### config.mk
export PLATFORM = ihp-sg13g2
export DESIGN_NAME = dac_sample_delay_flat
export DESIGN_NICKNAME = d
export VERILOG_FILES = /design/src/rtl/dac_sample_delay_if.sv /design/src/rtl/dac_sample_delay.sv /design/src/flat_wrapper.sv
export SDC_FILE = /design/constraint.sdc
export NUM_CORES = 1
export LEC_CHECK = 0
export BUFFER_PORTS_ARGS = -buffer_cell sg13g2_buf_2
export CAP_MARGIN = 25
export CORE_MARGIN = 20
export CORE_UTILIZATION = 61
export CTS_CLUSTER_DIAMETER = 200
export DETAILED_ROUTE_END_ITERATION = 7
export PLACE_DENSITY = 0.82
export SYNTH_ARGS = -nofsm -noshare
export SYNTH_HDL_FRONTEND = slang
export SYNTH_SLANG_ARGS = --single-unit
### constraint.sdc
create_clock -name clkcomm -period 2 [get_ports clkcomm]
set_input_delay 0 -clock clkcomm [delete_from_list [all_inputs] [get_ports clkcomm]]
set_output_delay 0 -clock clkcomm [all_outputs]
set_load 0.1 [all_outputs]
### src/rtl/dac_sample_delay_if.sv
// Sample and delay-configuration bus for dac_sample_delay.
// The cfg_rd_dly readback signal exists only with DAC_SAMPLE_DELAY_READBACK_EN.
interface dac_sample_delay_if #(
  parameter int NCH   = 2,
  parameter int WIDTH = 6,
  parameter int DLY_W = 4,
  parameter int CH_W  = 1
);
  logic [NCH*WIDTH-1:0] din;
  logic                 din_valid;
  logic [NCH*WIDTH-1:0] dout;
  logic                 dout_valid;
  logic                 cfg_wr;
  logic [CH_W-1:0]      cfg_ch;
  logic [DLY_W-1:0]     cfg_dly;
  logic                 aligned;
`ifdef DAC_SAMPLE_DELAY_READBACK_EN
  logic [DLY_W-1:0]     cfg_rd_dly;

  modport master (
    output din, din_valid, cfg_wr, cfg_ch, cfg_dly,
    input  dout, dout_valid, aligned, cfg_rd_dly
  );
  modport slave (
    input  din, din_valid, cfg_wr, cfg_ch, cfg_dly,
    output dout, dout_valid, aligned, cfg_rd_dly
  );
`else
  modport master (
    output din, din_valid, cfg_wr, cfg_ch, cfg_dly,
    input  dout, dout_valid, aligned
  );
  modport slave (
    input  din, din_valid, cfg_wr, cfg_ch, cfg_dly,
    output dout, dout_valid, aligned
  );
`endif
endinterface

### src/rtl/dac_sample_delay.sv
// Per-channel coarse sample delay for the DAC pins (clkcomm domain), IDLE_CODE until filled.
// Optional delay readback port enabled by defining DAC_SAMPLE_DELAY_READBACK_EN.
module dac_sample_delay #(
  parameter int               NCH         = 2,
  parameter int               WIDTH       = 6,
  parameter int               MAX_DLY     = 15,
  parameter int               DLY_W       = 4,
  parameter int               CH_W        = 1,
  parameter int               DEFAULT_DLY = 0,
  parameter logic [WIDTH-1:0] IDLE_CODE   = '0
) (
  input logic               clkcomm,
  input logic               RST,
  dac_sample_delay_if.slave bus
);
  localparam int DEPTH  = MAX_DLY + 1;
  localparam int PTR_W  = (DEPTH > 1) ? $clog2(DEPTH) : 1;
  localparam int FILL_W = $clog2(MAX_DLY + 2);

  localparam logic [DLY_W-1:0]  MAX_DLY_V = DLY_W'(MAX_DLY);
  localparam logic [DLY_W-1:0]  DEF_DLY_V = DLY_W'(DEFAULT_DLY);
  localparam logic [FILL_W-1:0] FILL_SAT  = FILL_W'(MAX_DLY + 1);
  localparam logic [PTR_W-1:0]  PTR_LAST  = PTR_W'(DEPTH - 1);
  localparam logic [DLY_W:0]    DEPTH_V   = (DLY_W+1)'(DEPTH);

  logic [WIDTH-1:0]     mem_q [NCH][DEPTH];
  logic [PTR_W-1:0]     wr_ptr_q, wr_ptr_d;
  logic [DLY_W-1:0]     dly_q [NCH];
  logic [DLY_W-1:0]     dly_d [NCH];
  logic [FILL_W-1:0]    fill_q [NCH];
  logic [FILL_W-1:0]    fill_d [NCH];
  logic [NCH*WIDTH-1:0] dout_q, dout_d;
  logic                 dout_valid_q, dout_valid_d;
  logic                 aligned_q, aligned_d;

  logic [DLY_W-1:0]     clamp_dly;
  logic [NCH-1:0]       cfg_hit;
  logic [NCH-1:0]       run;
  logic [DLY_W:0]       idx_sum [NCH];
  logic [PTR_W-1:0]     rd_idx [NCH];
  logic [WIDTH-1:0]     rd_data [NCH];

  always_comb begin
    clamp_dly    = (bus.cfg_dly > MAX_DLY_V) ? MAX_DLY_V : bus.cfg_dly;
    wr_ptr_d     = wr_ptr_q;
    dout_d       = dout_q;
    aligned_d    = aligned_q;
    dout_valid_d = bus.din_valid;
    cfg_hit      = '0;
    run          = '0;
    if (bus.din_valid) begin
      wr_ptr_d = (wr_ptr_q == PTR_LAST) ? '0 : wr_ptr_q + 1'b1;
    end
    for (int unsigned c = 0; c < NCH; c++) begin
      // A write coinciding with a valid sample applies to that sample and counts it as fill 1.
      cfg_hit[c] = bus.cfg_wr && (32'(bus.cfg_ch) == c);
      dly_d[c]   = cfg_hit[c] ? clamp_dly : dly_q[c];
      if (cfg_hit[c]) begin
        fill_d[c] = bus.din_valid ? FILL_W'(1) : '0;
      end else if (bus.din_valid && (fill_q[c] != FILL_SAT)) begin
        fill_d[c] = fill_q[c] + 1'b1;
      end else begin
        fill_d[c] = fill_q[c];
      end
      run[c] = 32'(fill_d[c]) > 32'(dly_d[c]);

      // Modular subtract without a power-of-2 depth; zero delay bypasses the RAM.
      idx_sum[c] = (DLY_W+1)'(wr_ptr_q) + DEPTH_V - {1'b0, dly_d[c]};
      if (idx_sum[c] >= DEPTH_V) begin
        idx_sum[c] = idx_sum[c] - DEPTH_V;
      end
      rd_idx[c]  = PTR_W'(idx_sum[c]);
      rd_data[c] = (dly_d[c] == '0) ? bus.din[c*WIDTH +: WIDTH] : mem_q[c][rd_idx[c]];

      if (bus.din_valid) begin
        dout_d[c*WIDTH +: WIDTH] = run[c] ? rd_data[c] : IDLE_CODE;
      end
    end
    if (bus.din_valid) begin
      aligned_d = &run;
    end
  end

  always_ff @(posedge clkcomm) begin
    if (RST) begin
      wr_ptr_q     <= '0;
      dout_q       <= {NCH{IDLE_CODE}};
      dout_valid_q <= 1'b0;
      aligned_q    <= 1'b0;
      for (int unsigned c = 0; c < NCH; c++) begin
        dly_q[c]  <= DEF_DLY_V;
        fill_q[c] <= '0;
      end
    end else begin
      wr_ptr_q     <= wr_ptr_d;
      dout_q       <= dout_d;
      dout_valid_q <= dout_valid_d;
      aligned_q    <= aligned_d;
      for (int unsigned c = 0; c < NCH; c++) begin
        dly_q[c]  <= dly_d[c];
        fill_q[c] <= fill_d[c];
      end
    end
  end

  always_ff @(posedge clkcomm) begin
    if (!RST && bus.din_valid) begin
      for (int unsigned c = 0; c < NCH; c++) begin
        mem_q[c][wr_ptr_q] <= bus.din[c*WIDTH +: WIDTH];
      end
    end
  end

  assign bus.dout       = dout_q;
  assign bus.dout_valid = dout_valid_q;
  assign bus.aligned    = aligned_q;

`ifdef DAC_SAMPLE_DELAY_READBACK_EN
  logic [DLY_W-1:0] rd_dly_q, rd_dly_d;

  always_comb begin
    rd_dly_d = '0;
    for (int unsigned c = 0; c < NCH; c++) begin
      if (32'(bus.cfg_ch) == c) begin
        rd_dly_d = dly_q[c];
      end
    end
  end

  always_ff @(posedge clkcomm) begin
    if (RST) begin
      rd_dly_q <= '0;
    end else begin
      rd_dly_q <= rd_dly_d;
    end
  end

  assign bus.cfg_rd_dly = rd_dly_q;
`endif
endmodule

### src/flat_wrapper.sv
// flat-port wrapper written by rule: the top's interface ports become plain ports
module dac_sample_delay_flat 
#(
  parameter int               NCH         = 2,
  parameter int               WIDTH       = 6,
  parameter int               MAX_DLY     = 15,
  parameter int               DLY_W       = 4,
  parameter int               CH_W        = 1,
  parameter int               DEFAULT_DLY = 0,
  parameter logic [WIDTH-1:0] IDLE_CODE   = '0
)
  (clkcomm, RST, bus_din, bus_din_valid, bus_cfg_wr, bus_cfg_ch, bus_cfg_dly, bus_dout, bus_dout_valid, bus_aligned);
  dac_sample_delay_if #(.NCH(NCH), .WIDTH(WIDTH), .DLY_W(DLY_W), .CH_W(CH_W)) bus_i ();
  input logic clkcomm;
  input logic RST;
  input wire logic [$bits(bus_i.din)-1:0] bus_din;
  input wire logic [$bits(bus_i.din_valid)-1:0] bus_din_valid;
  input wire logic [$bits(bus_i.cfg_wr)-1:0] bus_cfg_wr;
  input wire logic [$bits(bus_i.cfg_ch)-1:0] bus_cfg_ch;
  input wire logic [$bits(bus_i.cfg_dly)-1:0] bus_cfg_dly;
  output wire logic [$bits(bus_i.dout)-1:0] bus_dout;
  output wire logic [$bits(bus_i.dout_valid)-1:0] bus_dout_valid;
  output wire logic [$bits(bus_i.aligned)-1:0] bus_aligned;
  assign bus_i.din = bus_din;
  assign bus_i.din_valid = bus_din_valid;
  assign bus_i.cfg_wr = bus_cfg_wr;
  assign bus_i.cfg_ch = bus_cfg_ch;
  assign bus_i.cfg_dly = bus_cfg_dly;
  assign bus_dout = bus_i.dout;
  assign bus_dout_valid = bus_i.dout_valid;
  assign bus_aligned = bus_i.aligned;
  dac_sample_delay #(.NCH(NCH), .WIDTH(WIDTH), .MAX_DLY(MAX_DLY), .DLY_W(DLY_W), .CH_W(CH_W), .DEFAULT_DLY(DEFAULT_DLY), .IDLE_CODE(IDLE_CODE)) u_core (.clkcomm(clkcomm), .RST(RST), .bus(bus_i));
endmodule
Word-level counts from Yosys, hierarchy flattened
Memories as Yosys holds them, arrays and structs flattened.
Index checks and enable logic that the tools add are counted.
{"block": "totals", "ram_bits": 210, "inputBits": 21, "n_memories": 3, "register_bits": 18}
{"memory": "u_core.mem_q", "words": 2, "width": 96, "read_ports": 2, "rd_ports_with_merged_regs": 0, "write_ports": 2, "line_no": "dac_sample_delay.sv:26", "rtl": "logic [WIDTH-1:0] mem_q [NCH][DEPTH];"}
{"memory": "u_core.fill_q", "words": 2, "width": 5, "read_ports": 2, "rd_ports_with_merged_regs": 0, "write_ports": 2, "line_no": "dac_sample_delay.sv:30", "rtl": "logic [FILL_W-1:0] fill_q [NCH];"}
{"memory": "u_core.dly_q", "words": 2, "width": 4, "read_ports": 2, "rd_ports_with_merged_regs": 0, "write_ports": 2, "line_no": "dac_sample_delay.sv:28", "rtl": "logic [DLY_W-1:0] dly_q [NCH];"}
{"block": "op_classes", "n_addsub": 8, "reduce_logical": 10, "order_cmp": 8, "n_eq_ne": 3, "mux": 31, "bitwise": 8}
{"cell": "96-bit 2-to-1 mux", "count": 1}
{"cell": "6-bit 2-to-1 mux", "count": 9}
{"cell": "6-bit binary-select mux with 4-bit select", "count": 2}
{"cell": "5-bit 2-to-1 mux", "count": 6}
{"cell": "4-bit 2-to-1 mux", "count": 7}
{"cell": "5-bit greater-or-equal comparator (second input constant)", "count": 5}
{"cell": "6-bit demux with 4-bit select", "count": 1}
{"cell": "4-bit NOT with 5-bit output", "count": 3}
{"cell": "5-bit by 1-bit adder with 5-bit output (second input constant)", "count": 2}
{"cell": "5-bit by 4-bit > comparator with 1-bit output", "count": 2}
{"cell": "5-bit inequality test (second input constant)", "count": 2}
{"cell": "5-bit by 4-bit subtractor with 5-bit output", "count": 2}
{"cell": "4-bit zero test", "count": 2}
{"cell": "4-bit by 1-bit subtractor with 4-bit output (second input constant)", "count": 2}
{"cell": "1-bit logical AND", "count": 6}
{"cell": "4-bit by 5-bit adder with 5-bit output (second input constant)", "count": 1}
{"cell": "5-bit by 1-bit less-than comparator with 1-bit output (second input constant)", "count": 1}
{"cell": "1-bit 2-to-1 mux", "count": 5}
{"cell": "4-bit by 1-bit adder with 4-bit output (second input constant)", "count": 1}
{"cell": "4-bit == test (second input constant)", "count": 1}
{"cell": "1-bit OR", "count": 4}
{"cell": "2-bit AND reduction", "count": 1}
{"cell": "1-bit zero test", "count": 1}
{"cell": "1-bit NOT", "count": 1}

Depth between registers and ports, before layout
Gate-level depths: netlist (run 1).
{"block": "logic_depth", "word_depth": 12, "depth_mapped": 12, "mapped_depth_nobuf": 8}

Worst setup path before layout (run 1)
No wires, ideal clock.
{"block": "synth_path", "path_kind": "reg2reg", "start": "register u_core.wr_ptr_q[0]", "end": "register u_core.dout_q[11] (netlist: u_core.bus.dout[11])", "t_required_ps": 1865, "stages_incl_launch_ff": 11, "setup_slack_ps": 527, "t_arrival_ps": 1338, "path_buffers": 2, "setup_time_ps": 135, "path_cell_list": "dfrbpq_1 buf_2 nand2b_1 mux2_2 o21ai_1 nand3_1 nand2_2 buf_8 mux4_1 a221oi_1 a221oi_1"}
{"block": "synth_between", "elab_chain_cells": 10, "elab_cells_between_ends": 11}
{"item": "start, declared", "line_no": "dac_sample_delay.sv:27", "rtl": "logic [PTR_W-1:0] wr_ptr_q, wr_ptr_d;"}
{"item": "start signal, assigned", "line_no": "dac_sample_delay.sv:95", "rtl": "wr_ptr_q <= wr_ptr_d;"}
{"item": "4-bit by 5-bit adder with 5-bit output (*)", "line_no": "dac_sample_delay.sv:68", "rtl": "idx_sum[c] = (DLY_W+1)'(wr_ptr_q) + DEPTH_V - {1'b0, dly_d[c]};"}
{"item": "5-bit by 4-bit subtractor with 5-bit output (*)", "line_no": "dac_sample_delay.sv:68"}
{"item": "4-bit by 1-bit subtractor with 4-bit output / 5-bit greater-or-equal comparator (equally long branches)", "line_no": "dac_sample_delay.sv:70, dac_sample_delay.sv:69"}
{"item": "4-bit 2-to-1 mux (*)", "line_no": "dac_sample_delay.sv:69", "rtl": "if (idx_sum[c] >= DEPTH_V) begin"}
{"item": "4-bit NOT with 5-bit output (implied by the code) (*)", "line_no": "dac_sample_delay.sv:73", "rtl": "rd_data[c] = (dly_d[c] == '0) ? bus.din[c*WIDTH +: WIDTH] : mem_q[c][rd_idx[c]];"}
{"item": "6-bit binary-select mux with 4-bit select (*)", "line_no": "dac_sample_delay.sv:73"}
{"item": "6-bit 2-to-1 mux (implied by the code) (*) (2 in a row)", "line_no": "dac_sample_delay.sv:73"}
{"item": "6-bit 2-to-1 mux (*)", "line_no": "dac_sample_delay.sv:73"}
{"item": "6-bit 2-to-1 mux (*)", "line_no": "dac_sample_delay.sv:76", "rtl": "dout_d[c*WIDTH +: WIDTH] = run[c] ? rd_data[c] : IDLE_CODE;"}
{"item": "end signal, assigned", "line_no": "dac_sample_delay.sv:87", "rtl": "dout_q <= {NCH{IDLE_CODE}};"}
{"item": "end signal, assigned", "line_no": "dac_sample_delay.sv:96", "rtl": "dout_q <= dout_d;"}
{"item": "end, declared", "line_no": "dac_sample_delay.sv:32", "rtl": "logic [NCH*WIDTH-1:0] dout_q, dout_d;"}
Every way passes the cells marked *; elsewhere a longest branch is shown, timed or not. The select of a mux whose other input is x is not followed.
A chain may end at the register's enable or synchronous reset.

==> flow_summary.json, run 1 <==
{
  "p_leak_nw": 746,
  "antenna_found_initial": 0,
  "die_y_um": 224,
  "path_clk_slew_ns": 0.03,
  "antenna_left": 0,
  "crit_cells": 9,
  "critPathCapture": "u_core.bus.dout[6]",
  "grt_pass1_wl_mm": 54.9,
  "slew-limit-headroom_pct": 80.9,
  "report.final.slew_viol_count": 0,
  "share_comb_of_total_power_pct": 11.3,
  "use_metal2_pct": 23.8,
  "crit_arrival_ns": 1.96,
  "dpl.hpwl_mm": 26.2,
  "busiest_layer": "Metal2",
  "tritoncts": "done",
  "clockPowerShare_pct": 32.8,
  "drtIter0Drc": 272,
  "synthCells": 879,
  "r2r_cells": 9,
  "outcome": "finished clean",
  "areaGrowthSynthToFinish_pct": 16.9,
  "setup_tns_ns": 0,
  "critPathRequiredTime_ns": 2.13,
  "r2r-end": "u_core.bus.dout[6]",
  "synth-main-ff-cell": "dfrbpq_1",
  "critPathCaptureType": "register",
  "core_area_sq_mm": 0.0334,
  "r2r_slack_ns": 0.17,
  "layout.nets": 1206,
  "place_congestion": 0.505,
  "synth-seq-cells": 228,
  "grt_use_metal3_pct": 14.5,
  "tightestPinTransition_ns": 0.480,
  "yosys_warnings": 1,
  "criticalPathCategory": "register to register",
  "viasPerCell": 6.14,
  "wl_per_cell_um": 30.1,
  "netlist_area_sq_mm": 0.0207,
  "cap_violations": 0,
  "firstDrtPassIters": 4,
  "fin_crit_sh_pct": 91.5,
  "finalClockSkew_ns": 0.00470,
  "min_path_type": "input pin to register",
  "clock-sinks": 228,
  "crit_top_cell": "a221oi_1",
  "grt.overflow.total": 0,
  "crit_buf_inv": 1,
  "syn_avg_cell_area_sq_um": 23.6,
  "grt_pass1_vias": 7706,
  "crit_chain": "nand2b_1 > mux2_2 > o21ai_1 > nand3_1 > nand2_2 > buf_2 > mux4_1 > a221oi_1 > a221oi_1",
  "clkLatencyLatePin_ns": 0.29,
  "critical-path-slowest-cell": "dfrbpq_1",
  "cp_slowest_stage_delay_ns": 0.24,
  "startpoint": "u_core.dly_q[0][4]",
  "seqPwrFrac_pct": 55.9,
  "cellPowerDensity_mw_per_mm2": 504,
  "htree_levels": 3,
  "internal_power_mw": 10.1,
  "cts_resized": 0,
  "ios": 35,
  "rows": 48,
  "rsz0062_at_grt": "no",
  "setup_violations": 0,
  "period_needed_ns": 1.83,
  "portBuffers": 34,
  "n_tap_cell": 0,
  "max-clock-path-buffers": 3,
  "cts-root-buf": "buf_8",
  "r2r-start": "u_core.dly_q[0][4]",
  "final_layout_size_suffix_gt1_share_pct": 8.85,
  "initial_core_util_pct": 62.2,
  "cp_max_fo": 8,
  "ir_worst_vdd_mv": 15.2,
  "numCtsBuffers": 38,
  "p_switching_mw": 2.09,
  "final_cell_mix": "228 x dfrbpq_1, 228 x tiehi, 213 x mux2_1",
  "synth_cell_types": 41,
  "wirelength_mm": 35.7,
  "grt_usage_pct": 9.35,
  "vias": 7288,
  "drc": 0,
  "use_metal4_pct": 0.182,
  "cp-start-kind": "register",
  "sw_frac_of_total_pct": 17.1,
  "whs_ns": 0.0476,
  "grt_max_degree": 9,
  "die_x_um": 224,
  "ff_latch_area_sq_mm": 0.0112,
  "multi_input_area_sq_mm": 0.00854,
  "die-area_sq_mm": 0.0504,
  "antennaDiodeCount": 0,
  "seq_area_frac_synth_pct": 53.8,
  "critical-path-top-delay-family": "compound AO/OA/AOI/OAI gates",
  "drv_fanout": 0,
  "fmax_ghz": 0.547,
  "n_fill_cell": 1317,
  "final-hold-violation-count": 0
}
[cell families (layout without fill, tap and decap cells)]
| family | after synthesis | after routing | synth area share [%] |
|---|---|---|---|
| buffers and inverters | 105 | 186 | 4.97 |
| AND/OR/NAND/NOR | 181 | 181 | 7.64 |
| XOR/XNOR | 25 | 25 | 1.75 |
| other | 1 | 228 | 0.0350 |
| multiplexers | 261 | 261 | 27.4 |
| flip-flops | 228 | 228 | 53.8 |
| AO/OA/AOI/OAI | 78 | 78 | 4.42 |
[state kept, by name (all words and copies together) (netlist names)]
name                   cells
u_core.bus.dout_valid      1
u_core.dly_q               8
u_core.fill_q             10
u_core.wr_ptr_q            4
u_core.bus.dout           12
u_core.bus.aligned         1
u_core.mem_q             192
[stage by stage]
stage | cells | instance area (sq um) | power (mW) | utilization, % | setup WS [ns]
final | 1187 | 24200 | 12.2 | 72.7 | 0.170
after global routing | 1187 | 24200 | 12.5 | 72.7 | 0.0429
after CTS | 1187 | 24200 | 12.2 | 72.7 | 0.191
after detailed placement | 1137 | 22400 | 8.21 | 67.3 | 0.244
after global placement | 1137 | 22400 | 8.18 | 67.3 | 0.279
after floorplan | 1106 | 22400 | 8.01 | - | 0.527
[timing repair]
item                                   4_1_cts  5_1_grt
hold buffers                                 8        0
setup buffers                                0        0
endpoints found under the hold margin       22        0
[cell usage after synthesis, types with 2 or more instances]
| cell type | number | area [sq um] |
|---|---|---|
| inv_1 | 12 | 65.3 |
| a21oi_1 | 10 | 90.7 |
| mux4_1 | 47 | 1790 |
| nor3_1 | 20 | 181 |
| buf_2 | 25 | 227 |
| and2_1 | 13 | 118 |
| o21ai_1 | 18 | 163 |
| a22oi_1 | 11 | 119 |
| xor2_1 | 6 | 87.1 |
| a221oi_1 | 24 | 348 |
| a21o_1 | 12 | 152 |
| xnor2_1 | 19 | 276 |
| mux2_1 | 213 | 3860 |
| nand3b_1 | 3 | 38.1 |
| buf_4 | 6 | 87.1 |
| and3_1 | 4 | 50.8 |
| and4_1 | 2 | 29.0 |
| buf_8 | 10 | 236 |
| or2_1 | 7 | 63.5 |
| nand3_1 | 8 | 72.6 |
| nand2_2 | 2 | 21.8 |
| nor2b_1 | 20 | 181 |
| dfrbpq_1 | 228 | 11200 |
| nand2b_1 | 12 | 109 |
| buf_1 | 51 | 370 |
| nor4_1 | 5 | 54.4 |
| nand2_1 | 38 | 276 |
| a21oi_2 | 2 | 29.0 |
| nor2_1 | 39 | 283 |
[power groups by stage]
stage,registers [mW],logic (mW),clock network [mW]
6_report,6.83,1.38,4.01
3_3_place_gp,6.87,1.31,0
4_1_cts,6.83,1.36,4.01
3_5_place_dp,6.88,1.33,0
5_1_grt,6.86,1.47,4.16
2_1_floorplan,6.85,1.16,0
[how the worst min path moves through the flow]
| stage | endpoint | depth (start not counted) | from | slack [ns] |
|---|---|---|---|---|
| global route | u_core.bus.dout[1] | 4 | bus_din[1] | 0.03 |
| detailed placement | u_core.mem_q[0][118] | 2 | bus_din[10] | 0.22 |
| global placement | u_core.mem_q[0][170] | 2 | bus_din[8] | 0.21 |
| floorplan | u_core.bus.dout_valid | 2 | RST | 0.13 |
| CTS | u_core.bus.dout[1] | 4 | bus_din[1] | 0.02 |
| finish | u_core.bus.dout[1] | 4 | bus_din[1] | 0.05 |
[final cells by class]
type,instances,area share (%)
sequential,228,46.1
multi-input combinational,545,35.2
inverter,12,0.269
timing repair buffer,132,4.71
clock inverter,1,0.0449
tie,228,6.82
clock buffer,41,6.86
[worst reg2reg max path, delay by kind of cell, from the launching register on]
kind	cells	stage delay (ns)
flops	1	0.24
mux	2	0.34
buf+inv	1	0.20
simple gates	3	0.40
compound gates	3	0.48
[layer usage]
metal   up-vias  wire [um]  share of wire, %
Metal1     3779          -                 -
Metal3      112      15600                44
Metal2     3395      19200                54
Metal5        -          7             0.020
Metal4        2        903               2.5
(Power assumes the default switching activity.)
==> run 2: changes to the inputs <==
BUFFER_PORTS_ARGS = not set   (was -buffer_cell sg13g2_buf_2)
CORE_UTILIZATION = 62   (was 61)
CTS_CLUSTER_SIZE = 5   (was not set)
DONT_BUFFER_PORTS = 1   (was not set)
SKIP_LAST_GASP = 1   (was not set)
==> run 2 against run 1 <==
  * Die area is 1.3% lower
  * Critical path depth increased by 3
  * Worst hold slack got worse by 0.0070 ns
  * Cell count grew 1.4%
  * Non-clock buffer count up 1
  * Largest cell class unchanged
  * Highest routed layer is now Metal4
==> flow_summary.json, run 2 (synthesized netlist as in run 1, its figures left out) <==
{
  "outcome": "finished clean",
  "r2r_cells": 9,
  "r2r-end": "u_core.bus.dout[9]",
  "cap_violations": 0,
  "critical-path-top-delay-family": "buffers and inverters",
  "layout.nets": 1224,
  "rows": 47,
  "criticalPathCategory": "input pin to register",
  "die_y_um": 223,
  "cp-start-kind": "input pin",
  "fin_crit_sh_pct": 94.1,
  "n_tap_cell": 0,
  "setup_violations": 0,
  "final-hold-violation-count": 0,
  "htree_levels": 3,
  "r2r_slack_ns": 0.18,
  "slew-limit-headroom_pct": 81.2,
  "period_needed_ns": 1.88,
  "grt_pass1_wl_mm": 56.9,
  "numCtsBuffers": 55,
  "wirelength_mm": 38.2,
  "core_area_sq_mm": 0.0324,
  "report.final.slew_viol_count": 0,
  "antenna_left": 0,
  "critical-path-slowest-cell": "dlygate4sd3_1",
  "p_leak_nw": 659,
  "hold_depth": 3,
  "final_cell_mix": "228 x dfrbpq_1, 228 x tiehi, 213 x mux2_1",
  "wl_per_cell_um": 31.7,
  "dpl-instance-area_sq_mm": 0.0220,
  "clock-sinks": 228,
  "grt_pass1_vias": 7688,
  "design_power_total_mw": 13.6,
  "grt_max_degree": 37,
  "cellPowerDensity_mw_per_mm2": 542,
  "largest_reg_flops": 192,
  "rsz0062_at_grt": "yes",
  "route.metal4.wl_mm": 1.35,
  "vias": 7509,
  "portBuffers": 0,
  "clkLatencyLatePin_ns": 0.32,
  "holdPathEnd": "u_core.dly_q[0][1]",
  "ios": 35,
  "cp_slowest_stage_delay_ns": 0.35,
  "antenna_found_initial": 0,
  "max-clock-path-buffers": 3,
  "antennaDiodeCount": 0,
  "drc": 0,
  "critPathCaptureType": "register",
  "drtIter0Drc": 410,
  "finalClockSkew_ns": 0.00909,
  "final_layout_size_suffix_gt1_share_pct": 8.22,
  "firstDrtPassIters": 5,
  "tritoncts": "done",
  "crit_chain": "dlygate4sd3_1 > buf_1 > buf_1 > buf_1 > and4_1 > nand2_1 > a21oi_1 > nor2b_1 > o21ai_1 > a21oi_2 > nor2_1 > nor3_1",
  "whs_ns": 0.0406,
  "areaGrowthSynthToFinish_pct": 21.3,
  "viasPerCell": 6.24,
  "startpoint": "bus_din_valid",
  "place_congestion": 0.465,
  "grt.overflow.total": 0,
  "min_path_type": "input pin to register",
  "wl_metal3_mm": 16.9,
  "drv_fanout": 0,
  "crit_arrival_ns": 2.06,
  "drt-metal2-wl_mm": 19.9,
  "path_clk_slew_ns": 0.02,
  "cp_max_fo": 9,
  "final_cell_area_sq_mm": 0.0252,
  "routed.top_layer": "Metal4",
  "grt_usage_pct": 10.1,
  "top_register": "u_core.mem_q",
  "tightestPinTransition_ns": 0.471,
  "hp-start": "bus_cfg_ch",
  "fmax_ghz": 0.531,
  "r2r-start": "u_core.wr_ptr_q[0]",
  "initial_core_util_pct": 64.0,
  "die-area_sq_mm": 0.0497,
  "die_x_um": 223,
  "critPathRequiredTime_ns": 2.18,
  "dpl.hpwl_mm": 24.9,
  "cts-root-buf": "buf_8",
  "crit_top_cell": "buf_1",
  "crit_buf_inv": 4,
  "ir_worst_vdd_mv": 12.8
}
-- run 2: changes by cell type in the layout (fill, tap and decap cells not counted), sizes merged --
cell         before  now
buf             165  164
dlygate4sd3       8   26
-- run 2: repair_timing --
action / CTS / global route
setup endpoints to repair: 0 / 47
gates resized for setup: 0 / 6
setup buffers: 0 / 6
hold buffers: 25 / 1
endpoints found under the hold margin: 228 / 2
-- run 2: layout make-up --
class                   instances  area (sq um)
flip-flops and latches        228         11200
multi-input cells             545          8560
fillers                      1155          7230
clock buffers                  57          2390
tie cells                     228          1650
repair buffers                133          1330
inverters                      12          65.3
clock inverters                 1          7.26
-- run 2: worst max-delay path by stage --
stage | to | depth (start not counted)
3_5_place_dp | u_core.bus.dout[9] | 9
2_1_floorplan | u_core.bus.dout[11] | 10
6_report | u_core.bus.dout[4] | 12
4_1_cts | u_core.mem_q[0][178] | 6
5_1_grt | u_core.bus.dout[4] | 12
3_3_place_gp | u_core.bus.dout[4] | 9
-- run 2: per-stage QoR --
step / cells / setup slack (ns) / TNS (ns) / util [%]
5_1_grt: 1204 / -0.0567 / -0.134 / 77.7
3_5_place_dp: 1078 / 0.204 / 0 / 67.9
3_3_place_gp: 1078 / 0.268 / 0 / 67.9
6_report: 1204 / 0.118 / 0 / 77.7
4_1_cts: 1161 / 0.00491 / 0 / 76.6
2_1_floorplan: 1106 / 0.527 / 0 / -
-- run 2: routing by layer --
| layer | up-vias | global-route usage, % |
|---|---|---|
| Metal5 | - | 0 |
| Metal4 | 0 | 0.294 |
| Metal3 | 173 | 15.9 |
| Metal2 | 3509 | 25.1 |
| Metal1 | 3827 | - |
-- run 2: power breakdown --
group	internal [mW]	switching (mW)
Combinational	0.826	0.578
Clock	3.79	1.59
Sequential	6.69	0.172
Total	11.3	2.34
-- run 2: tightest hold or removal path, stage by stage --
cell and delay (ns):
nand2b_2 0.11, mux2_1 0.15, nor2_1 0.05
==> run 3: changes to the inputs <==
clock period = 1.8 ns   (was 2 ns; I/O delays follow)
==> run 3 against run 2 <==
  * Clock power up 12%
  * Utilization rose by 1.2 points
  * Worst hold slack worse by 0.023 ns
  * Non-clock buffer count grew 28
  * Count of clock-buffer cells in the layout unchanged
  * Highest routed layer is now Metal5
  * Critical path type is now register to register
  * Global-route usage is 0.24 points higher
  * Combinational power grew 16%
  * Die area did not move
  * Sequential cell count did not move
  * Sequential power up 11%
==> flow_summary.json, run 3 (synthesized netlist as in run 1, its figures left out) <==
{
  "whs_ns": 0.0176,
  "areaGrowthSynthToFinish_pct": 23.2,
  "final-hold-violation-count": 0,
  "vias": 7766,
  "crit_chain": "nand2b_1 > mux2_2 > o21ai_1 > nand3_1 > nand2_2 > buf_2 > mux4_1 > a221oi_1 > a221oi_1",
  "clkLatencyLatePin_ns": 0.31,
  "criticalPathCategory": "register to register",
  "fin_crit_sh_pct": 96.1,
  "wl_per_cell_um": 32.5,
  "grt_usage_pct": 10.3,
  "die_x_um": 223,
  "setup_violations": 0,
  "crit_arrival_ns": 1.90,
  "r2r-end": "u_core.bus.dout[9]",
  "die-area_sq_mm": 0.0497,
  "dpl.hpwl_mm": 24.7,
  "report.final.slew_viol_count": 0,
  "r2r_cells": 9,
  "tightestPinTransition_ns": 0.456,
  "hold_depth": 3,
  "layout.nets": 1252,
  "finalClockSkew_ns": 0.00836,
  "design_power_total_mw": 15.2,
  "tritoncts": "done",
  "cp-start-kind": "register",
  "wirelength_mm": 40.0,
  "min_path_type": "input pin to register",
  "critPathCaptureType": "register",
  "firstDrtPassIters": 4,
  "drc": 0,
  "crit_top_cell": "a221oi_1",
  "n_tap_cell": 0,
  "initial_core_util_pct": 64.0,
  "place_congestion": 0.466,
  "clock-sinks": 228,
  "cp_max_fo": 7,
  "fmax_ghz": 0.578,
  "largest_reg_flops": 192,
  "drtIter0Drc": 405,
  "antenna_found_initial": 0,
  "portBuffers": 0,
  "antenna_left": 0,
  "cts-root-buf": "buf_8",
  "cap_violations": 0,
  "top_register": "u_core.mem_q",
  "holdPathEnd": "u_core.dly_q[0][1]",
  "hp-start": "bus_cfg_wr",
  "r2r-start": "u_core.wr_ptr_q[0]",
  "ios": 35,
  "period_needed_ns": 1.73,
  "path_clk_slew_ns": 0.02,
  "setup_tns_ns": 0,
  "final_cell_mix": "228 x dfrbpq_1, 228 x tiehi, 213 x mux2_1",
  "viasPerCell": 6.30,
  "slew-limit-headroom_pct": 81.8,
  "antennaDiodeCount": 0,
  "outcome": "finished clean",
  "rows": 47,
  "final_layout_size_suffix_gt1_share_pct": 7.22,
  "grt_max_degree": 29,
  "htree_levels": 3,
  "critPathRequiredTime_ns": 1.97,
  "cp_slowest_stage_delay_ns": 0.22,
  "r2r_slack_ns": 0.07,
  "die_y_um": 223,
  "grt.overflow.total": 0,
  "numCtsBuffers": 55,
  "cellPowerDensity_mw_per_mm2": 596,
  "rsz0062_at_grt": "yes",
  "grt_pass1_vias": 7735,
  "p_leak_nw": 648,
  "max-clock-path-buffers": 3,
  "grt_pass1_wl_mm": 58.4,
  "drv_fanout": 0,
  "critical-path-slowest-cell": "dfrbpq_1",
  "ir_worst_vdd_mv": 29.8,
  "core_area_sq_mm": 0.0324,
  "n_fill_cell": 1100
}
[run 3: cell types whose count changed in the layout (fill, tap and decap cells not counted), sizes merged]
cell         previous run  this run
dlygate4sd3            26        44
buf                   164       174
[run 3: worst max-delay path by stage]
stage,from,end,cells past startpoint
6_report,u_core.wr_ptr_q[0],u_core.bus.dout[9],9
3_5_place_dp,u_core.dly_q[0][0],u_core.bus.dout[5],8
2_1_floorplan,u_core.wr_ptr_q[0],u_core.bus.dout[11],10
5_1_grt,u_core.dly_q[0][4],u_core.bus.dout[9],9
4_1_cts,u_core.wr_ptr_q[0],u_core.bus.dout[6],7
3_3_place_gp,u_core.dly_q[0][0],u_core.bus.dout[5],8
[run 3: power by group]
part           switching [mW]  internal [mW]
Combinational           0.678          0.942
Clock                    1.79           4.21
Sequential              0.172           7.43
Total                    2.64           12.6
[run 3: worst max-delay path: cells and delay by family (launching register included)]
family,cells,cell delay [ns]
AND/OR/NAND/NOR,3,0.41
flip-flops,1,0.22
multiplexers,2,0.33
buffers and inverters,1,0.18
AO/OA/AOI/OAI,3,0.44
[run 3: area by class of cell]
type                       instances  area, sq um  share of cell area (%)
inverter                          12         65.3                   0.256
clock buffer                      57         2390                    9.35
multi-input combinational        545         8550                    33.4
tie                              228         1650                    6.47
timing repair buffer             161         1730                    6.75
sequential                       228        11200                    43.7
clock inverter                     1         7.26                  0.0284
[run 3: layer usage]
layer   routed length (um)  global-route usage, %  vias to the layer above
Metal5                  22                      0                        -
Metal3               17100                   15.8                      270
Metal1                   -                      -                     3875
Metal4                1640                  0.223                        2
Metal2               21300                   26.3                     3619
[run 3: what timing repair did]
item                                    CTS  global route
setup buffers                             0             6
hold buffers                             44             0
hold endpoints to repair                228             0
resized for setup                         0             3
endpoints found under the setup margin    0            22
[run 3: per-stage QoR]
stage / setup WS [ns] / util, % / cell area (sq um) / cells
after floorplan: 0.327 / - / 22400 / 1106
after global placement: 0.0940 / 68.3 / 22100 / 1092
after detailed placement: 0.0670 / 68.3 / 22100 / 1092
after CTS: 0.00363 / 77.9 / 25200 / 1194
after global routing: -0.0154 / 78.9 / 25600 / 1232
final: 0.0699 / 78.9 / 25600 / 1232
